This run uses the ASAP7 PDK with modified .lib files. The gates' delay, capacitance and power values were changed, so the results differ from those of the original ASAP7. The other PDK files (.lef, .gds, wire RC) are unchanged.

**config.mk**
```make
export PLATFORM = asap7
export DESIGN_NAME = id_ex_stage
export DESIGN_NICKNAME = d
export VERILOG_FILES = /design/src/rtl/id_ex_stage.sv
export SDC_FILE = /design/constraint.sdc
export NUM_CORES = 1
export LEC_CHECK = 0
export BC_NLDM_LIB_FILES = /design/modified/asap7sc7p5t_AO_RVT_FF_nldm_211120.lib /design/modified/asap7sc7p5t_INVBUF_RVT_FF_nldm_220122.lib /design/modified/asap7sc7p5t_OA_RVT_FF_nldm_211120.lib /design/modified/asap7sc7p5t_SIMPLE_RVT_FF_nldm_211120.lib /design/modified/asap7sc7p5t_SEQ_RVT_FF_nldm_220123.lib
export BUFFER_PORTS_ARGS = -buffer_cell BUFx4_ASAP7_75t_R
export CAP_MARGIN = 0
export CORE_AREA = 1 1 21.1 21.3
export CORNER = BC
export DETAILED_ROUTE_END_ITERATION = 8
export DIE_AREA = 0 0 22.1 22.3
export GPL_TIMING_DRIVEN = 0
export PLACE_DENSITY_LB_ADDON = 0.3
export SYNTH_ARGS = -nofsm -noshare
export SYNTH_HDL_FRONTEND = slang
export SYNTH_SLANG_ARGS = --single-unit
```
**constraint.sdc**
```tcl
# times in ps, capacitances in fF
create_clock -name clk -period 690 [get_ports clk]
set_input_delay 138 -clock clk [delete_from_list [all_inputs] [get_ports clk]]
set_output_delay 138 -clock clk [all_outputs]
set_load 3 [all_outputs]
```
**src/rtl/id_ex_stage.sv**
```systemverilog
// rtl/id_ex_stage.sv - ID/EX pipeline register with operand forwarding, flush and stall counter
module id_ex_stage #(
  parameter int N = 32
) (
  input  logic         clk,
  input  logic         rst_n,
  input  logic         dec_valid,
  output logic         dec_ready,
  input  logic [4:0]   dec_rs1_addr,
  input  logic [4:0]   dec_rs2_addr,
  input  logic [4:0]   dec_rd_addr,
  input  logic [N-1:0] dec_rs1_data,
  input  logic [N-1:0] dec_rs2_data,
  input  logic [N-1:0] dec_imm,
  input  logic         dec_use_imm,
  input  logic [3:0]   dec_alu_op,
  input  logic         dec_reg_write,
  input  logic         flush,
  input  logic [4:0]   exmem_rd,
  input  logic         exmem_reg_write,
  input  logic [N-1:0] exmem_data,
  input  logic [4:0]   memwb_rd,
  input  logic         memwb_reg_write,
  input  logic [N-1:0] memwb_data,
  input  logic         ex_ready,
  output logic         ex_valid,
  output logic [N-1:0] read_data_1,
  output logic [N-1:0] read_data_2,
  output logic [3:0]   OpCode,
  output logic [4:0]   ex_rd_addr,
  output logic         ex_reg_write,
  output logic [31:0]  stall_cycles
);

  logic         r_valid;
  logic [4:0]   r_rs1_addr;
  logic [4:0]   r_rs2_addr;
  logic [4:0]   r_rd_addr;
  logic [N-1:0] r_rs1_data;
  logic [N-1:0] r_rs2_data;
  logic [N-1:0] r_imm;
  logic         r_use_imm;
  logic [3:0]   r_alu_op;
  logic         r_reg_write;
  logic [31:0]  r_stall_cycles;

  logic         w_load;
  logic         w_xfer;
  logic         w_hold;
  logic         w_stall;
  logic [N-1:0] w_fwd1;
  logic [N-1:0] w_fwd2;

  assign dec_ready = !r_valid || ex_ready;
  assign w_load    = dec_valid && dec_ready;
  assign w_xfer    = r_valid && ex_ready;
  assign w_stall   = r_valid && !ex_ready;
  assign w_hold    = w_stall && !flush;

  // EX/MEM is the younger producer, so it is checked first; x0 is never forwarded.
  always_comb begin
    w_fwd1 = r_rs1_data;
    if (exmem_reg_write && (exmem_rd == r_rs1_addr) && (r_rs1_addr != 5'd0))
      w_fwd1 = exmem_data;
    else if (memwb_reg_write && (memwb_rd == r_rs1_addr) && (r_rs1_addr != 5'd0))
      w_fwd1 = memwb_data;
  end

  always_comb begin
    w_fwd2 = r_rs2_data;
    if (exmem_reg_write && (exmem_rd == r_rs2_addr) && (r_rs2_addr != 5'd0))
      w_fwd2 = exmem_data;
    else if (memwb_reg_write && (memwb_rd == r_rs2_addr) && (r_rs2_addr != 5'd0))
      w_fwd2 = memwb_data;
  end

  always_ff @(posedge clk) begin
    if (!rst_n) begin
      r_valid     <= 1'b0;
      r_rs1_addr  <= 5'd0;
      r_rs2_addr  <= 5'd0;
      r_rd_addr   <= 5'd0;
      r_rs1_data  <= '0;
      r_rs2_data  <= '0;
      r_imm       <= '0;
      r_use_imm   <= 1'b0;
      r_alu_op    <= 4'd0;
      r_reg_write <= 1'b0;
    end else if (flush) begin
      r_valid <= 1'b0;
    end else if (w_load) begin
      r_valid     <= 1'b1;
      r_rs1_addr  <= dec_rs1_addr;
      r_rs2_addr  <= dec_rs2_addr;
      r_rd_addr   <= dec_rd_addr;
      r_rs1_data  <= dec_rs1_data;
      r_rs2_data  <= dec_rs2_data;
      r_imm       <= dec_imm;
      r_use_imm   <= dec_use_imm;
      r_alu_op    <= dec_alu_op;
      r_reg_write <= dec_reg_write;
    end else if (w_xfer) begin
      r_valid <= 1'b0;
    end else if (w_hold) begin
      // Capture forwarded values so a producer retiring past MEM/WB is not lost.
      r_rs1_data <= w_fwd1;
      r_rs2_data <= w_fwd2;
    end
  end

  always_ff @(posedge clk) begin
    if (!rst_n)
      r_stall_cycles <= 32'd0;
    else if (w_stall && (r_stall_cycles != 32'hFFFF_FFFF))
      r_stall_cycles <= r_stall_cycles + 32'd1;
  end

  assign ex_valid     = r_valid;
  assign read_data_1  = w_fwd1;
  assign read_data_2  = r_use_imm ? r_imm : w_fwd2;
  assign OpCode       = r_alu_op;
  assign ex_rd_addr   = r_rd_addr;
  assign ex_reg_write = r_valid && r_reg_write;
  assign stall_cycles = r_stall_cycles;

endmodule

```
**asap7_excerpts/config.mk**
```make
# From asap7/config.mk (excerpt)
# A value set with ?= is a default, which the design's own settings replace.
export DONT_USE_CELLS          = *x1p*_ASAP7* *xp*_ASAP7*
export DONT_USE_CELLS          += SDF* ICG*
export IO_PLACER_H             ?= M4
export IO_PLACER_V             ?= M5
export PLACE_DENSITY ?= 0.60
export MIN_ROUTING_LAYER       ?= M2
export MIN_CLK_ROUTING_LAYER   ?= M4
export MAX_ROUTING_LAYER       ?= M7
```
**asap7_excerpts/tech.lef**
```lef
# From asap7/lef/asap7_tech_1x_201209.lef (excerpt)
LAYER M1
  TYPE ROUTING ;
  DIRECTION VERTICAL ;
  PITCH 0.036 ;
  WIDTH 0.018 ;
END M1
LAYER M2
  TYPE ROUTING ;
  DIRECTION HORIZONTAL ;
  WIDTH 0.018 ;
  PITCH 0.045 0.036 ;
END M2
LAYER M3
  TYPE ROUTING ;
  DIRECTION VERTICAL ;
  PITCH 0.036 ;
  WIDTH 0.018 ;
END M3
LAYER M4
  TYPE ROUTING ;
  DIRECTION HORIZONTAL ;
  PITCH 0.048 ;
  WIDTH 0.024 ;
END M4
LAYER M5
  TYPE ROUTING ;
  DIRECTION VERTICAL ;
  PITCH 0.048 ;
  WIDTH 0.024 ;
END M5
LAYER M6
  TYPE ROUTING ;
  DIRECTION HORIZONTAL ;
  PITCH 0.064 ;
  WIDTH 0.032 ;
END M6
LAYER M7
  TYPE ROUTING ;
  DIRECTION VERTICAL ;
  PITCH 0.064 ;
  WIDTH 0.032 ;
  TYPE ROUTING ;
  DIRECTION VERTICAL ;
END M7
# From asap7/lef/asap7sc7p5t_28_R_1x_220121a.lef (excerpt)
SITE asap7sc7p5t
  CLASS CORE ;
  SIZE 0.054 BY 0.270 ;
END asap7sc7p5t
```
**asap7_excerpts/setRC.tcl**
```tcl
# From asap7/setRC.tcl (excerpt)
# kohm/um and fF/um, for estimates until the routed wires are extracted.
set_layer_rc -layer M2 -resistance 4.62311E-02 -capacitance 1.84542E-01
set_layer_rc -layer M3 -resistance 3.63251E-02 -capacitance 1.53955E-01
set_layer_rc -layer M4 -resistance 2.03083E-02 -capacitance 1.89434E-01
set_layer_rc -layer M5 -resistance 1.93005E-02 -capacitance 1.71593E-01
set_layer_rc -layer M6 -resistance 1.18619E-02 -capacitance 1.76146E-01
set_layer_rc -layer M7 -resistance 1.25311E-02 -capacitance 1.47030E-01
set_wire_rc -signal -resistance 3.23151E-02 -capacitance 1.73323E-01
set_wire_rc -clock -resistance 5.13971E-02 -capacitance 1.44549E-01
```
**asap7_excerpts/modified/cells.lib**
```liberty
/* modified .lib: these are not the original PDK's values */
/* An excerpt, not the whole library; the values are the modified ones that the flow read. Cells:
   for some kinds of gate, the type with the most total area after synthesis of the first run. Some
   cells of the worst setup path after synthesis of the first run are included. Some of that path's
   arcs have their delay table, with only the index points near the path's slews and loads. Where
   several tables fit an arc's edges, the slowest sets its delay; tables that set no delay on this
   path are left out. Further tables are examples, with their first few index points only. All files
   have the units and conditions of the first. Everything else is left out. */
/* /design/modified/asap7sc7p5t_AO_RVT_FF_nldm_211120.lib (modified) */
library (asap7sc7p5t_AO_RVT_FF_nldm_211120) {
  delay_model : table_lookup;
  capacitive_load_unit (1,ff);
  leakage_power_unit : "1pW";
  time_unit : "1ps";
  voltage_unit : "1V";
  input_threshold_pct_fall : 50;
  input_threshold_pct_rise : 50;
  nom_voltage : 0.77;
  output_threshold_pct_fall : 50;
  output_threshold_pct_rise : 50;
  slew_lower_threshold_pct_fall : 10;
  slew_lower_threshold_pct_rise : 10;
  slew_upper_threshold_pct_fall : 90;
  slew_upper_threshold_pct_rise : 90;
  lu_table_template (delay_template_7x7_x1) {
    variable_1 : input_net_transition;
    variable_2 : total_output_net_capacitance;
  }
  cell (AO21x1_ASAP7_75t_R) {
    area : 0.08748;
    leakage_power () {
      value : 186.174;
    }
    pin (Y) {
      direction : output;
      function : "(A1 * A2) + (B)";
      timing () {
        related_pin : "A2";
        timing_sense : positive_unate;
        timing_type : combinational;
        cell_rise (delay_template_7x7_x1) {
          index_1 ("5, 10, 20");
          index_2 ("1.44, 2.88, 5.76, 11.52");
          values ( \
            "12.3152, 15.7314, 22.1964, 34.9074", \
            "13.4739, 16.8935, 23.3628, 36.0813", \
            "15.3435, 18.7873, 25.2122, 37.9198" \
          );
        }
      }
    }
    pin (A1) {
      direction : input;
      capacitance : 0.899012;
    }
    pin (A2) {
      direction : input;
      capacitance : 0.919551;
    }
    pin (B) {
      direction : input;
      capacitance : 0.919971;
    }
  }
}
/* /design/modified/asap7sc7p5t_INVBUF_RVT_FF_nldm_220122.lib (modified) */
library (asap7sc7p5t_INVBUF_RVT_FF_nldm_211120) {
  lu_table_template (delay_template_7x7_x1) {
    variable_1 : input_net_transition;
    variable_2 : total_output_net_capacitance;
  }
  cell (BUFx2_ASAP7_75t_R) {
    area : 0.0729;
    leakage_power () {
      value : 118.291;
    }
    pin (Y) {
      direction : output;
      function : "A";
    }
    pin (A) {
      direction : input;
      capacitance : 0.750155;
    }
  }
  cell (BUFx3_ASAP7_75t_R) {
    area : 0.08748;
    pin (Y) {
      direction : output;
      function : "A";
      timing () {
        related_pin : "A";
        timing_sense : positive_unate;
        timing_type : combinational;
        cell_fall (delay_template_7x7_x1) {
          index_1 ("10, 20");
          index_2 ("2.88, 5.76, 11.52");
          values ( \
            "13.7067, 16.1183, 20.3899", \
            "16.4484, 18.8644, 23.1475" \
          );
        }
      }
    }
    pin (A) {
      direction : input;
      capacitance : 0.901567;
    }
  }
  cell (INVx1_ASAP7_75t_R) {
    area : 0.04374;
    leakage_power () {
      value : 55.1214;
    }
    pin (Y) {
      direction : output;
      function : "!A";
      timing () {
        related_pin : "A";
        timing_sense : negative_unate;
        timing_type : combinational;
        cell_rise (delay_template_7x7_x1) {
          index_1 ("5, 10");
          index_2 ("0.72, 1.44, 2.88");
          values ( \
            "4.01549, 5.54232, 8.53211", \
            "5.15819, 6.84248, 9.8188" \
          );
        }
      }
    }
    pin (A) {
      direction : input;
      capacitance : 0.793111;
    }
  }
}
/* /design/modified/asap7sc7p5t_OA_RVT_FF_nldm_211120.lib (modified) */
library (asap7sc7p5t_OA_RVT_FF_nldm_211120) {
  lu_table_template (delay_template_7x7_x1) {
    variable_1 : input_net_transition;
    variable_2 : total_output_net_capacitance;
  }
  power_lut_template (power_template_7x7_x1) {
    variable_1 : input_transition_time;
    variable_2 : total_output_net_capacitance;
  }
  cell (OA31x2_ASAP7_75t_R) {
    area : 0.2187;
    leakage_power () {
      value : 152.165;
    }
    pin (Y) {
      direction : output;
      function : "(A1 * B1) + (A2 * B1) + (A3 * B1)";
      timing () {
        related_pin : "A2";
        timing_sense : positive_unate;
        timing_type : combinational;
        cell_rise (delay_template_7x7_x1) {
          index_1 ("10, 20, 40");
          index_2 ("1.44, 2.88");
          values ( \
            "17.8512, 20.2101", \
            "20.3965, 22.7255", \
            "24.6473, 27.019" \
          );
        }
      }
      internal_power () {
        related_pin : "B1";
        when : "(!A1 * !A2 * A3)";
        rise_power (power_template_7x7_x1) {
          index_1 ("5, 10, 20");
          index_2 ("1.44, 2.88, 5.76");
          values ( \
            "0.210317, 0.216935, 0.22667", \
            "0.20686, 0.213366, 0.223121", \
            "0.203931, 0.208554, 0.219399" \
          );
        }
      }
    }
    pin (A1) {
      direction : input;
      capacitance : 1.28945;
    }
    pin (A2) {
      direction : input;
      capacitance : 1.29514;
    }
    pin (A3) {
      direction : input;
      capacitance : 1.52947;
    }
    pin (B1) {
      direction : input;
      capacitance : 0.734136;
    }
  }
}
/* /design/modified/asap7sc7p5t_SIMPLE_RVT_FF_nldm_211120.lib (modified) */
library (asap7sc7p5t_SIMPLE_RVT_FF_nldm_250407) {
  lu_table_template (delay_template_7x7) {
    variable_1 : input_net_transition;
    variable_2 : total_output_net_capacitance;
  }
  power_lut_template (power_template_7x7) {
    variable_1 : input_transition_time;
    variable_2 : total_output_net_capacitance;
  }
  cell (AND3x1_ASAP7_75t_R) {
    area : 0.08748;
    cell_leakage_power : 138.637;
    leakage_power () {
      value : 138.637;
    }
    pin (Y) {
      direction : output;
      function : "(A * B * C)";
      timing () {
        related_pin : "A";
        timing_sense : positive_unate;
        timing_type : combinational;
        cell_rise (delay_template_7x7) {
          index_1 ("5, 10, 20");
          index_2 ("0.72, 1.44");
          values ( \
            "13.6292, 15.8443", \
            "14.7158, 16.9186", \
            "16.8696, 19.0839" \
          );
        }
      }
    }
    pin (A) {
      direction : input;
      capacitance : 0.823186;
    }
    pin (B) {
      direction : input;
      capacitance : 0.771683;
    }
    pin (C) {
      direction : input;
      capacitance : 0.813225;
    }
  }
  cell (NAND2x1_ASAP7_75t_R) {
    area : 0.08748;
    cell_leakage_power : 89.0878;
    leakage_power () {
      value : 89.0878;
    }
    pin (Y) {
      direction : output;
      function : "(!A) + (!B)";
      timing () {
        related_pin : "A";
        timing_sense : negative_unate;
        timing_type : combinational;
        cell_rise (delay_template_7x7) {
          index_1 ("5, 10, 20");
          index_2 ("0.72, 1.44, 2.88");
          values ( \
            "5.89375, 7.41547, 10.3735", \
            "7.13942, 8.67023, 11.6484", \
            "9.34367, 11.1651, 14.2606" \
          );
        }
      }
    }
    pin (A) {
      direction : input;
      capacitance : 1.02503;
    }
    pin (B) {
      direction : input;
      capacitance : 1.02652;
    }
  }
  cell (NOR2x2_ASAP7_75t_R) {
    area : 0.1458;
    pin (Y) {
      direction : output;
      function : "(!A * !B)";
      timing () {
        related_pin : "B";
        timing_sense : negative_unate;
        timing_type : combinational;
        cell_rise (delay_template_7x7) {
          index_1 ("10, 20, 40");
          index_2 ("2.88, 5.76, 11.52");
          values ( \
            "9.96269, 13.9403, 21.7419", \
            "12.5196, 17.2016, 25.0432", \
            "15.8567, 21.9856, 31.5251" \
          );
        }
      }
    }
    pin (A) {
      direction : input;
      capacitance : 2.29806;
    }
    pin (B) {
      direction : input;
      capacitance : 2.42697;
    }
  }
  cell (NOR3x1_ASAP7_75t_R) {
    area : 0.16038;
    cell_leakage_power : 88.7307;
    leakage_power () {
      value : 88.7307;
    }
    pin (Y) {
      direction : output;
      function : "(!A * !B * !C)";
      internal_power () {
        related_pin : "C";
        rise_power (power_template_7x7) {
          index_1 ("5, 10");
          index_2 ("0.72, 1.44");
          values ( \
            "0.953767, 0.956812", \
            "0.946522, 0.950205" \
          );
        }
      }
    }
    pin (A) {
      direction : input;
      capacitance : 1.5644;
    }
    pin (B) {
      direction : input;
      capacitance : 1.52217;
    }
    pin (C) {
      direction : input;
      capacitance : 1.47935;
    }
  }
  cell (OR3x1_ASAP7_75t_R) {
    area : 0.08748;
    cell_leakage_power : 102.657;
    leakage_power () {
      value : 102.657;
    }
    pin (Y) {
      direction : output;
      function : "(A) + (B) + (C)";
    }
    pin (A) {
      direction : input;
      capacitance : 0.725601;
    }
    pin (B) {
      direction : input;
      capacitance : 0.680638;
    }
    pin (C) {
      direction : input;
      capacitance : 0.717357;
    }
  }
  cell (OR5x1_ASAP7_75t_R) {
    area : 0.11664;
    pin (Y) {
      direction : output;
      function : "(A) + (B) + (C) + (D) + (E)";
      timing () {
        related_pin : "E";
        timing_sense : positive_unate;
        timing_type : combinational;
        cell_fall (delay_template_7x7) {
          index_1 ("5, 10");
          index_2 ("0.72, 1.44");
          values ( \
            "27.4122, 30.1746", \
            "28.1392, 30.8947" \
          );
        }
      }
    }
    pin (A) {
      direction : input;
      capacitance : 0.629747;
    }
    pin (B) {
      direction : input;
      capacitance : 0.579951;
    }
    pin (C) {
      direction : input;
      capacitance : 0.577726;
    }
    pin (D) {
      direction : input;
      capacitance : 0.578177;
    }
    pin (E) {
      direction : input;
      capacitance : 0.62343;
    }
  }
  cell (XNOR2x2_ASAP7_75t_R) {
    area : 0.16038;
    cell_leakage_power : 242.353;
    leakage_power () {
      value : 242.353;
    }
    pin (Y) {
      direction : output;
      function : "(A * B) + (!A * !B)";
      timing () {
        related_pin : "B";
        timing_sense : negative_unate;
        timing_type : combinational;
        when : "!A";
        cell_fall (delay_template_7x7) {
          index_1 ("5, 10");
          index_2 ("1.44, 2.88");
          values ( \
            "20.876, 23.0815", \
            "21.8961, 24.0972" \
          );
        }
      }
    }
    pin (A) {
      direction : input;
      capacitance : 1.04977;
    }
    pin (B) {
      direction : input;
      capacitance : 0.98391;
    }
  }
}
/* /design/modified/asap7sc7p5t_SEQ_RVT_FF_nldm_220123.lib (modified) */
library (asap7sc7p5t_SEQ_RVT_FF_nldm_220123) {
  lu_table_template (delay_template_7x7) {
    variable_1 : input_net_transition;
    variable_2 : total_output_net_capacitance;
  }
  power_lut_template (passive_power_template_7x1) {
    variable_1 : input_transition_time;
  }
  cell (DFFHQNx1_ASAP7_75t_R) {
    area : 0.2916;
    leakage_power () {
      value : 209.47;
    }
    pin (QN) {
      direction : output;
      function : "IQN";
      timing () {
        related_pin : "CLK";
        timing_sense : non_unate;
        timing_type : rising_edge;
        cell_rise (delay_template_7x7) {
          index_1 ("5, 10");
          index_2 ("0.72, 1.44, 2.88");
          values ( \
            "20.928, 22.9934, 26.3704", \
            "21.9032, 23.944, 27.3248" \
          );
        }
      }
    }
    pin (CLK) {
      direction : input;
      capacitance : 0.51157;
      internal_power () {
        when : "(!D * !QN)";
        fall_power (passive_power_template_7x1) {
          index_1 ("5, 10");
          values ( \
            "0.525555, 0.521313" \
          );
        }
      }
    }
    pin (D) {
      direction : input;
      capacitance : 0.608923;
    }
    ff (IQN,IQNN) {
      clocked_on : "CLK";
      next_state : "!D";
    }
  }
}
```
# results with the modified .lib
# Word level (Yosys, flattened, before mapping)
# Cells that the tools add are included.
# totals
word_cells	58
inputBits	198
regBits	150
output_inout_bits	108
# op_classes
n_reduce_logical	25
addsub	1
n_eq_ne	6
bitwise_logic	2
muxes	13
# op_table
op	count
$mux W32	11
$add A32 B1 Y32 const B	1
$ne A32 B32 Y1 const B	1
$eq A5 B5 Y1	4
$logic_and A1 B1 Y1	14
$reduce_bool A5 Y1	2
$reduce_bool A2 Y1	2
$logic_not A1 Y1	3
$reduce_and A3 Y1	1
$mux W1	2
$ne A2 B2 Y1 const B	1
$not A1 Y1	2
$reduce_and A2 Y1	1
$reduce_or A2 Y1	1
$logic_or A1 B1 Y1	1

# Longest topological paths before layout
# Gate-level depths: netlist of the first run.
# depth
ltp_word	8
depth_mapped	8
mapped_depth_nobuf	6

# Worst setup path after synthesis of the first run
# Ideal clock, no wire load.
# synth_path
path_kind	input to output
startpoint	input port exmem_rd[1]
endpoint	output port read_data_2[30]
arrival_time_ps	290.2
stages	7
slack_ps	261.8
path_buffers	2
required_ps	552.0
path_cell_list	XNOR2x2 OR5x1 BUFx3 NOR2x2 BUFx3 OA31x2 AO21x1
# synth_between
elab_chain_len	5
# synth_rtl
element	line	text
from (decl)	19	input logic [4:0] exmem_rd,
$eq A5 B5 Y1	71	if (exmem_reg_write && (exmem_rd == r_rs2_addr) && (r_rs2_addr != 5'd0))
$logic_and A1 B1 Y1 (2 in series)	71	
$mux W32	71	
$mux W32	120	assign read_data_2 = r_use_imm ? r_imm : w_fwd2;
to (decl)	28	output logic [N-1:0] read_data_2,
# No other way between the ends.

# Final worst setup path of the first run
# layout_path
startpoint	input port exmem_rd[2]
endpoint	output port read_data_2[21]
# The elaborated chain is that of the path after synthesis.

# The excerpt's cells in the synthesized netlist of the first run
# synth_cells_by_type
lib_cell	count	area_um2
DFFHQNx1	150	43.740
OA31x2	162	35.429
NOR3x1	69	11.066
NAND2x1	122	10.673
BUFx2	127	9.258
AO21x1	75	6.561
INVx1	143	6.255
OR3x1	57	4.986
AND3x1	44	3.849
XNOR2x2	14	2.245
OR5x1	11	1.283
BUFx3	13	1.137
NOR2x2	2	0.292
types not in the excerpt (19)	370	42.428
all cells	1359	179.203

# Cell delays on the worst setup path before layout of the first run
# Ideal clock, no wire load.
# synth_launch
path_kind	input to output
input_arrival_ps	138.0
# synth_arcs
lib_cell	arc	edges	input_transition_ps	load_fF	cell_delay_ps
XNOR2x2	B -> Y	rise -> fall	0.0	0.62	18.6
OR5x1	E -> Y	fall -> fall	5.7	0.90	28.2
BUFx3	A -> Y	fall -> fall	10.7	9.08	18.8
NOR2x2	B -> Y	fall -> rise	16.1	10.47	22.3
BUFx3	A -> Y	rise -> rise	37.7	12.97	26.9
OA31x2	A2 -> Y	rise -> rise	26.1	0.92	20.8
AO21x1	A2 -> Y	rise -> rise	7.1	3.00	16.5
# synth_path_end
arrival_time_ps	290.2
required_ps	552.0
slack_ps	261.8

# results with the modified .lib
==> results_dict.tcl, run 1 <==
set metrics [dict create \
    dp_hpwl_um 4420 \
    critPathLaunchType "primary input" \
    post-place-cells 1811 \
    gp_congestion 0.633 \
    die-width_um 22.1 \
    layout.cells.most_common "BUFx4" \
    path_class "in2out" \
    cts_tree "built" \
    total_of_warnings_raised_by_yosys 1 \
    wirelength_um 5420 \
    run_status "finished, final reports clean" \
    worst_hold_path.num_cells 1 \
    endpoint_kind "primary output" \
    slew-limit-headroom_pct 76.6 \
    fmaxAchievable_mhz 2070 \
    layoutNonFillerInstCount 1842 \
    routed_wire_length_per_instance_um 2.94 \
    ys_seq_elements 150 \
    finalHoldViolCount 0 \
    clk_path_buf_depth 2 \
    final_critical_path_setup_slack_ps 208 \
    holdCritPathClass "reg2reg" \
    grt_usage_pct 12.9 \
    grt_overflow_total 0 \
    mappedNetlistNets 1557 \
    leakagePower_nw 187 \
    die_height_um 22.3 \
    synthDistinctLibCells 32 \
    cts.htree.levels 4 \
    clk_pin_slew_worst_paths_ps 11 \
    detailroute.via_count 14769 \
    ir_drop_mv 1.81 \
    critPathRequiredTime_ps 552 \
    hold_slack_ps 28.6 \
    detail-route-antenna-nets 0 \
    synth_top_flop_cell "DFFHQNx1" \
    fraction_of_layout_cells_with_a_size_suffix_above_1_pct 51.8 \
    fp-row-count 74 \
    design.die.area_um2 493 \
    cts_root_buffer "BUFx4" \
    post_synth_inst_count 1359 \
    synth.cell_area_um2 179 \
    ctsResizeCount 0 \
    drtIter0Drc 251 \
    cellPowerDensity_mw_per_mm2 3940 \
    period_needed_ps 482 \
    port_buffers 304 \
    dpl_worst_slack_ps 211 \
    setup_violations 0 \
    cts_setup_buffers 0 \
    register_to_register_path_depth 7 \
    worst_clock_skew_ps 6.33 \
    max_slew.worst_pin.slew_ps 74.7 \
    unrepaired_setup_endpoints_after_global_routing "false" \
    final.setup.tns_ps 0 \
    slew_viol_final 0 \
    syn-mean-instance-area_um2 0.132 \
    synthesis_to_layout_area_growth_pct 22.2 \
    worstPathMaxFanout 10 \
    drt_drc_violations_left 0 \
    clock_latency_ps 64 \
    final.period_utilization_pct 69.9 \
    grt_pass1_vias 13763 \
    final_nets 1880 \
    cts_sinks 150 \
    synth-async-reset-ratio_pct 0 \
    drt_first_pass_iters 4 \
    floorplan.initialDensity_pct 44.8 \
    sequential_share_of_the_synthesized_area_pct 24.4 \
    cp.arrival_ps 344 \
    cts_hold_buffers 0 \
    route.detailed.vias_per_inst 8.02 \
    grt_pass1_wl_um 7790 \
    antenna_cells 0 \
    io-pin-count 306 \
    cts_buffers 17 \
    layout.cells.most_common_list "306 x BUFx4, 162 x OA31x2, 150 x DFFHQNx1, 143 x INVx1, 128 x BUFx2" \
    placeable_core_region_um2 400 \
    maxCapViolCount 0 \
    grt_max_degree 17 \
]
-- final timing paths --
check,startpoint,end,slack [ps]
worst max-delay path,exmem_rd[2],read_data_2[21],208
worst min-delay path,stall_cycles[13],stall_cycles[13],29
worst max register to register,r_rs2_addr[1],r_rs2_data[2],462
worst min register to register,stall_cycles[13],stall_cycles[13],29
-- critical path: stages --
cell and delay (ps):
BUFx4 15, XNOR2x2 21, OR5x1 31, BUFx3 20
NOR2x2 27, BUFx3 32, NOR3x1 17, OAI22x1 13
BUFx4 20
-- layout make-up --
| type | count | area [um^2] |
|---|---|---|
| fill | 2118 | 181 |
| multi-input combinational | 925 | 119 |
| sequential | 150 | 43.7 |
| timing repair buffer | 304 | 31.0 |
| buffer | 141 | 10.5 |
| inverter | 143 | 6.25 |
| tap | 148 | 4.32 |
| clock buffer | 19 | 3.56 |
| clock inverter | 12 | 0.889 |
-- flip-flops by register name, indices dropped and copies added (netlist names) --
| register | flops |
|---|---|
| r_rs2_addr | 5 |
| stall_cycles | 32 |
| ex_valid | 1 |
| r_rs1_addr | 5 |
| r_reg_write | 1 |
| r_use_imm | 1 |
| r_rs2_data | 32 |
| r_imm | 32 |
| ex_rd_addr | 5 |
| r_rs1_data | 32 |
| OpCode | 4 |
-- where the power goes --
part | total [W] | leakage [nW] | switching (W) | internal [W]
logic | 0.000333 | 147 | 0.000190 | 0.000143
registers | 0.000272 | 33.9 | 0.0000189 | 0.000254
clock network | 0.000256 | 5.57 | 0.000148 | 0.000109
-- through the flow --
stage / util, % / power (W) / cell area [um^2]
after floorplan: - / 0.000518 / 179
after global placement: 53.6 / 0.000608 / 215
after detailed placement: 53.6 / 0.000610 / 215
after CTS: 54.7 / 0.000864 / 219
after global routing: 54.7 / 0.000886 / 219
final: 54.7 / 0.000862 / 219
-- per-layer routing --
layer	up-vias	track usage, %	wire [um]
M5	6	4.60	276
M3	1066	24.7	2450
M7	-	0	0
M2	7874	28.4	1950
M1	5612	-	-
M6	0	0	0
M4	211	5.34	739
-- synthesized netlist by cell type (all sizes together) (4+ instances only) --
master / n / area share (%)
AOI21: 7 / 0.46
OAI22: 33 / 2.7
OA31: 162 / 20
AO31: 4 / 0.52
AND4: 33 / 1.9
BUF: 141 / 5.9
INV: 143 / 3.5
AND2: 8 / 0.39
XNOR2: 14 / 1.3
OA21: 77 / 4.4
OA211: 124 / 8.1
NAND2: 122 / 6.0
OR2: 8 / 0.39
OR5: 11 / 0.72
OAI21: 42 / 2.7
NOR2: 12 / 0.65
NOR3: 69 / 6.2
OR4: 12 / 0.68
DFFHQN: 150 / 24
AO21: 75 / 3.7
AND3: 44 / 2.1
OR3: 57 / 2.8
-- logic make-up after synthesis --
family | Yosys count | share of synthesized area [%]
and+or+nand+nor | 380 | 22.1
buffers and inverters | 284 | 9.35
xor gates and xnor gates | 15 | 1.34
DFF | 150 | 24.4
AOI/OAI and AO/OA | 530 | 42.8
Note: power is estimated with default switching activity, not from simulation.
==> run 2: changes to the inputs <==
- ABC_AREA: unset -> 1
- CORE_AREA: 1 1 21.1 21.3 -> 1 1 20.8 21
- DIE_AREA: 0 0 22.1 22.3 -> 0 0 21.8 22
- clock period: 690 -> 410 ps (I/O delays scaled with it)
# results with the modified .lib
==> run 2 against run 1 <==
Net effect: via count is 6.3% lower; sequential power is 67% higher; synthesized area is 2.8% lower; setup slack worse by 140 ps; count of clock-buffer cells in the layout is 5 higher; critical endpoint is now read_data_2[20]; largest power group unchanged.
==> results_dict.tcl, run 2 <==
set metrics [dict create \
    cts_root_buffer "BUFx4" \
    share_comb_of_total_power_pct 34.3 \
    fp-row-count 73 \
    final.setup.tns_ps 0 \
    synth_area_leaders "DFFHQNx1 25%, NAND3x1 23%, NAND2x1 13%, AO21x1 6.8%, AOI21x1 5.8%" \
    internal_power_w 0.000806 \
    synth-async-reset-ratio_pct 0 \
    design.die.area_um2 480 \
    wirelength_um 5000 \
    post-synth-top-count-cell "NAND2x1" \
    detailroute.via_count 13842 \
    post-place-cells 1914 \
    period_needed_ps 340 \
    total_of_warnings_raised_by_yosys 1 \
    synth.cell_area_um2 174 \
    startpoint "r_rs2_addr[1]" \
    die_height_um 22 \
    ys_seq_elements 150 \
    critical_path_depth 9 \
    worstPathMaxFanout 10 \
    final_critical_path_setup_slack_ps 70.3 \
    slowest_stage "DFFHQNx1" \
    grt_max_degree 17 \
    power.clock.fraction_pct 32.3 \
    cts_buffers 17 \
    clk_path_buf_depth 2 \
    cellPowerDensity_mw_per_mm2 6380 \
    layout.cells.most_common_list "306 x BUFx4, 267 x NAND2x1, 246 x NAND3x1, 227 x INVx1, 150 x DFFHQNx1" \
    worst_clock_skew_ps 3.79 \
    synth_top_flop_cell "DFFHQNx1" \
    placeable_core_region_um2 390 \
    max_slew.worst_pin.slew_ps 71.2 \
    fraction_of_layout_cells_with_a_size_suffix_above_1_pct 32.6 \
    maxCapViolCount 0 \
    layoutNonFillerInstCount 1946 \
    floorplan.initialDensity_pct 44.7 \
    multiInputGateArea_um2 112 \
    cts_sinks 150 \
    dp_hpwl_um 3930 \
    slew_viol_final 0 \
    final_nets 1985 \
    r2r_start "r_rs1_addr[1]" \
    layout.cells.most_common "BUFx4" \
    detail-route-antenna-nets 0 \
    route.detailed.vias_per_inst 7.11 \
    io-pin-count 306 \
    die-width_um 21.8 \
    final.period_utilization_pct 82.8 \
    path_class "reg2out" \
    synthDominantCellAreaShare_pct 25.1 \
    synth_common_cells "267 x NAND2x1, 246 x NAND3x1, 227 x INVx1, 150 x DFFHQNx1, 136 x AO21x1" \
    synthDistinctLibCells 28 \
    layout.core_utilization_pct 55.0 \
    ctsResizeCount 0 \
    timing.critical_path.mode_cell "NAND3x1" \
    unrepaired_setup_endpoints_after_global_routing "false" \
    syn-mean-instance-area_um2 0.119 \
    mappedNetlistNets 1661 \
    drt_drc_violations_left 0 \
    critPathLaunchType "flip-flop" \
    clock_latency_ps 64 \
    hold_slack_ps 25.6 \
    cts.htree.levels 4 \
    routed_wire_length_per_instance_um 2.57 \
    m4_length_um 517 \
    worst-r2r-setup-slack_ps 229 \
    register_to_register_path_depth 9 \
    finalHoldViolCount 0 \
    grt_pass1_wl_um 7400 \
    cts_hold_buffers 0 \
    m3RoutedLength_um 2400 \
    grt_overflow_total 0 \
    critical_path_max_stage_delay_ps 34 \
    critical_path.top_delay_family "simple AND/OR/NAND/NOR gates" \
    fillers 2164 \
    endpoint_kind "primary output" \
    cp.arrival_ps 258 \
    worstReg2RegEnd "r_rs1_data[29]" \
    grt_pass1_vias 13291 \
    cts_tree "built" \
    sequentialPowerShare_pct 33.4 \
    leakagePower_nw 195 \
    netlist.top_cell.by_area "DFFHQNx1" \
    end_of_the_critical_path "read_data_2[20]" \
    dpl_worst_slack_ps 75.8 \
    grt_usage_pct 12.6 \
    critical_path.cell_chain "NAND3x1 > NOR2x1 > NOR2x2 > BUFx2 > NAND3x1 > NAND3x1 > NAND3x1 > OAI21x1 > BUFx4" \
    area.sequential_um2 43.7 \
    critical_path.n_buffers_inverters 2 \
    post_synth_inst_count 1463 \
    fmaxAchievable_mhz 2940 \
    drtIter0Drc 167 \
    m2_length_um 1830 \
    antenna_cells 0 \
    run_status "finished, final reports clean" \
    power_switching_share_pct 40.9 \
    drt_first_pass_iters 6 \
    gp_congestion 0.597 \
    cts_setup_buffers 0 \
    setup_violations 0 \
    sequential_share_of_the_synthesized_area_pct 25.1 \
    holdCritPathClass "reg2reg" \
    critPathRequiredTime_ps 328 \
    synthesis_to_layout_area_growth_pct 23.0 \
    slew-limit-headroom_pct 77.8 \
    ir_drop_mv 3.09 \
    clk_pin_slew_worst_paths_ps 11 \
    total_switching_power_w 0.000559 \
    port_buffers 305 \
]
## run 2: changes by cell type in the layout (fill, tap and decap cells not counted), moves of 77 or more
| cell | previous run | this run |
|---|---|---|
| NAND3x1 | 1 | 246 |
| OA31x2 | 162 | 0 |
| NAND2x1 | 122 | 267 |
| INVx1 | 143 | 227 |
| AOI21x1 | 7 | 87 |
| OA21x2 | 77 | 0 |
## run 2: through the flow
stage / total power, W / instance area (um^2)
after floorplan: 0.000795 / 174
after global placement: 0.000932 / 210
after detailed placement: 0.000935 / 210
after CTS: 0.00137 / 214
after global routing: 0.00141 / 214
final: 0.00137 / 214
## run 2: cells by family after synthesis
| logic type | after synthesis | synth area share, % |
|---|---|---|
| compound gates | 327 | 19.7 |
| xor+xnor | 27 | 2.50 |
| buf+inv | 331 | 10.4 |
| flops | 150 | 25.1 |
| simple gates | 628 | 42.3 |
## run 2: cell type report
cell class | count | share of cell area, %
multi-input combinational | 982 | 52.5
clock buffer | 24 | 1.91
inverter | 234 | 4.83
timing repair buffer | 305 | 14.5
buffer | 97 | 3.59
tap | 146 | 1.99
sequential | 150 | 20.4
clock inverter | 8 | 0.252
## run 2: power by group through the flow
stage          logic [W]  clock network, W  registers, W
2_1_floorplan   0.000331                 0      0.000464
3_3_place_gp    0.000465                 0      0.000466
3_5_place_dp    0.000468                 0      0.000467
4_1_cts         0.000470          0.000447      0.000456
5_1_grt         0.000486          0.000465      0.000457
6_report        0.000469          0.000441      0.000455
## run 2: worst reg2reg max path: stages (launching register included)
cell and delay [ps]:
DFFHQNx1 35, NAND3x1 9, NOR2x1 17, NOR2x1 17, NAND2x2 15, INVx2 15
BUFx2 27, NAND2x1 23, NAND3x1 9, AOI21x1 8
## run 2: worst min-delay path by stage
stage,from,endpoint,slack (ps),cells after the start
after global placement,stall_cycles[31],stall_cycles[31],25,1
after detailed placement,stall_cycles[31],stall_cycles[31],25,1
after floorplan,stall_cycles[31],stall_cycles[31],24,1
final,stall_cycles[31],stall_cycles[31],26,1
after global routing,stall_cycles[31],stall_cycles[31],26,1
after CTS,stall_cycles[31],stall_cycles[31],26,1
## run 2: routing by layer
metal  track usage [%]  vias up  part of all wire [%]
M1                   -     5356                     -
M2                26.6     7425                    37
M3                25.5      847                    48
M4                4.87      212                    10
M5                4.54        2                   5.0
M6                   0        0                     0
M7                   0        -                     0
==> run 3: changes to the inputs <==
- clock period: 410 -> 320 ps (I/O delays scaled with it)
# results with the modified .lib
==> run 3 against run 2 <==
Net effect: count of clock-buffer cells in the layout unchanged; global-route usage unchanged; first-iteration DRC count up 9.0%; die area unchanged; core utilization up 0.42 points; clock skew up 0.11 ps; sequential cell count unchanged; routed wire length unchanged; largest cell class unchanged; clock power up 28%; worst hold slack worse by 1.7 ps; non-clock buffer count up 10.
==> results_dict.tcl, run 3 (synthesis gave the netlist of run 2 again) <==
set metrics [dict create \
    synthesis_to_layout_area_growth_pct 23.9 \
    period_needed_ps 311 \
    postPlaceCellArea_um2 210 \
    layout.cells.most_common_list "306 x BUFx4, 267 x NAND2x1, 246 x NAND3x1, 227 x INVx1, 145 x DFFHQNx1" \
    fraction_of_layout_cells_with_a_size_suffix_above_1_pct 33.2 \
    grt_pass1_wl_um 7400 \
    critPathRequiredTime_ps 256 \
    clk_pin_slew_worst_paths_ps 12 \
    routed_wire_length_per_instance_um 2.56 \
    final.setup.tns_ps 0 \
    leakagePower_nw 199 \
    detailroute.via_count 13874 \
    cellPowerDensity_mw_per_mm2 8130 \
    register_to_register_path_depth 7 \
    layout.cell_area.non_filler_um2 216 \
    die-width_um 21.8 \
    path_class "reg2out" \
    max_slew.worst_pin.slew_ps 70.5 \
    final_nets 1995 \
    grt_usage_pct 12.6 \
    wirelength_um 5000 \
    clk_path_buf_depth 2 \
    ir_drop_mv 4.00 \
    slowest_stage "DFFHQNx2" \
    worst-r2r-setup-slack_ps 141 \
    cts_sinks 150 \
    holdPathEnd "r_imm[7]" \
    critical_path.top_delay_family "simple AND/OR/NAND/NOR gates" \
    fp-row-count 73 \
    worst_hold_path.num_cells 2 \
    cts_tree "built" \
    r2r_start "ex_valid" \
    run_status "finished, final reports clean" \
    die_height_um 22 \
    critical_path_max_stage_delay_ps 33 \
    detail-route-antenna-nets 0 \
    endpoint_kind "primary output" \
    cts_root_buffer "BUFx4" \
    cts_hold_buffers 0 \
    report.power.total_w 0.00175 \
    finalHoldViolCount 0 \
    fmaxAchievable_mhz 3210 \
    worst_clock_skew_ps 3.90 \
    grt_max_degree 17 \
    critical_path.n_buffers_inverters 2 \
    slew-limit-headroom_pct 78.0 \
    grt_overflow_total 0 \
    cts.htree.levels 4 \
    worstPathMaxFanout 10 \
    design.die.area_um2 480 \
    grt_pass1_vias 13312 \
    dp_hpwl_um 3930 \
    gp_congestion 0.597 \
    antenna_cells 0 \
    critical_path.cell_chain "XOR2x2 > NAND2x1 > NOR2x2 > NAND2x2 > BUFx3 > NAND2x1 > NAND3x1 > AND2x2 > BUFx4" \
    route.detailed.vias_per_inst 7.09 \
    cp.arrival_ps 247 \
    drt_drc_violations_left 0 \
    placeable_core_region_um2 390 \
    setup_violations 0 \
    hp-start "dec_imm[7]" \
    maxCapViolCount 0 \
    critPathLaunchType "flip-flop" \
    port_buffers 305 \
    drt_first_pass_iters 6 \
    floorplan.initialDensity_pct 44.7 \
    timing.critical_path.mode_cell "NAND2x1" \
    worstReg2RegEnd "r_rs2_data[15]" \
    final.period_utilization_pct 97.3 \
    io-pin-count 306 \
    layoutNonFillerInstCount 1956 \
    slew_viol_final 0 \
    unrepaired_setup_endpoints_after_global_routing "true" \
    drtIter0Drc 182 \
    post-place-cells 1914 \
    holdCritPathClass "in2reg" \
    cts_buffers 17 \
    layout.cells.most_common "BUFx4" \
    clock_latency_ps 64 \
]
==> run 3: routing by layer <==
| metal | up-vias | wire length [um] | GRT usage [%] |
|---|---|---|---|
| M5 | 2 | 246 | 4.57 |
| M6 | 2 | 0 | 0 |
| M2 | 7432 | 1810 | 26.6 |
| M4 | 200 | 539 | 4.95 |
| M7 | - | 0 | 0 |
| M3 | 862 | 2410 | 25.5 |
| M1 | 5376 | - | - |
==> run 3: layout make-up <==
class,count,area [um^2]
clock buffers,24,4.10
clock inverters,8,0.539
plain buffers,97,8.35
inverters,234,10.4
flip-flops and latches,150,43.8
repair buffers,315,32.0
well taps,146,4.26
multi-input cells,982,112
fillers,2152,174
==> run 3: worst register-to-register path, stage delays in order, from the launching register on <==
cell,delay (ps)
DFFHQNx1,33
NOR2x2,24
INVx2,7
AO21x1,20
BUFx3,24
BUFx2,32
AO21x1,25
AOI21x1,8
==> run 3: repair_timing <==
item,in CTS,in global routing
endpoints found under the hold margin,0,0
setup endpoints to repair,20,60
setup buffers,2,7
gates resized for setup,7,27
gates cloned,0,1
pin swaps,0,4
==> run 3: worst max path at each step <==
stage,to,from,depth (start not counted)
floorplan,read_data_2[23],memwb_rd[2],8
detailed placement,read_data_2[20],memwb_rd[2],10
CTS,read_data_2[20],r_rs2_addr[1],9
global route,read_data_2[22],r_rs2_addr[1],10
finish,read_data_1[19],r_rs1_addr[1],9
global placement,read_data_2[22],memwb_rd[2],10
==> run 3: through the flow <==
| step | setup WS (ps) | hold WS, ps | utilization [%] |
|---|---|---|---|
| 3_5_place_dp | 21.8 | 25.5 | 53.8 |
| 5_1_grt | -0.800 | 18.5 | 55.4 |
| 2_1_floorplan | 74.9 | 24.1 | - |
| 6_report | 8.59 | 23.9 | 55.4 |
| 4_1_cts | 0.229 | 19.2 | 55.1 |
| 3_3_place_gp | 22.1 | 24.8 | 53.8 |
==> run 3: where the power goes <==
part | internal [W] | switching, W | leakage, nW
Clock | 0.000254 | 0.000311 | 5.72
Combinational | 0.000235 | 0.000370 | 159
Sequential | 0.000548 | 0.0000361 | 34.2
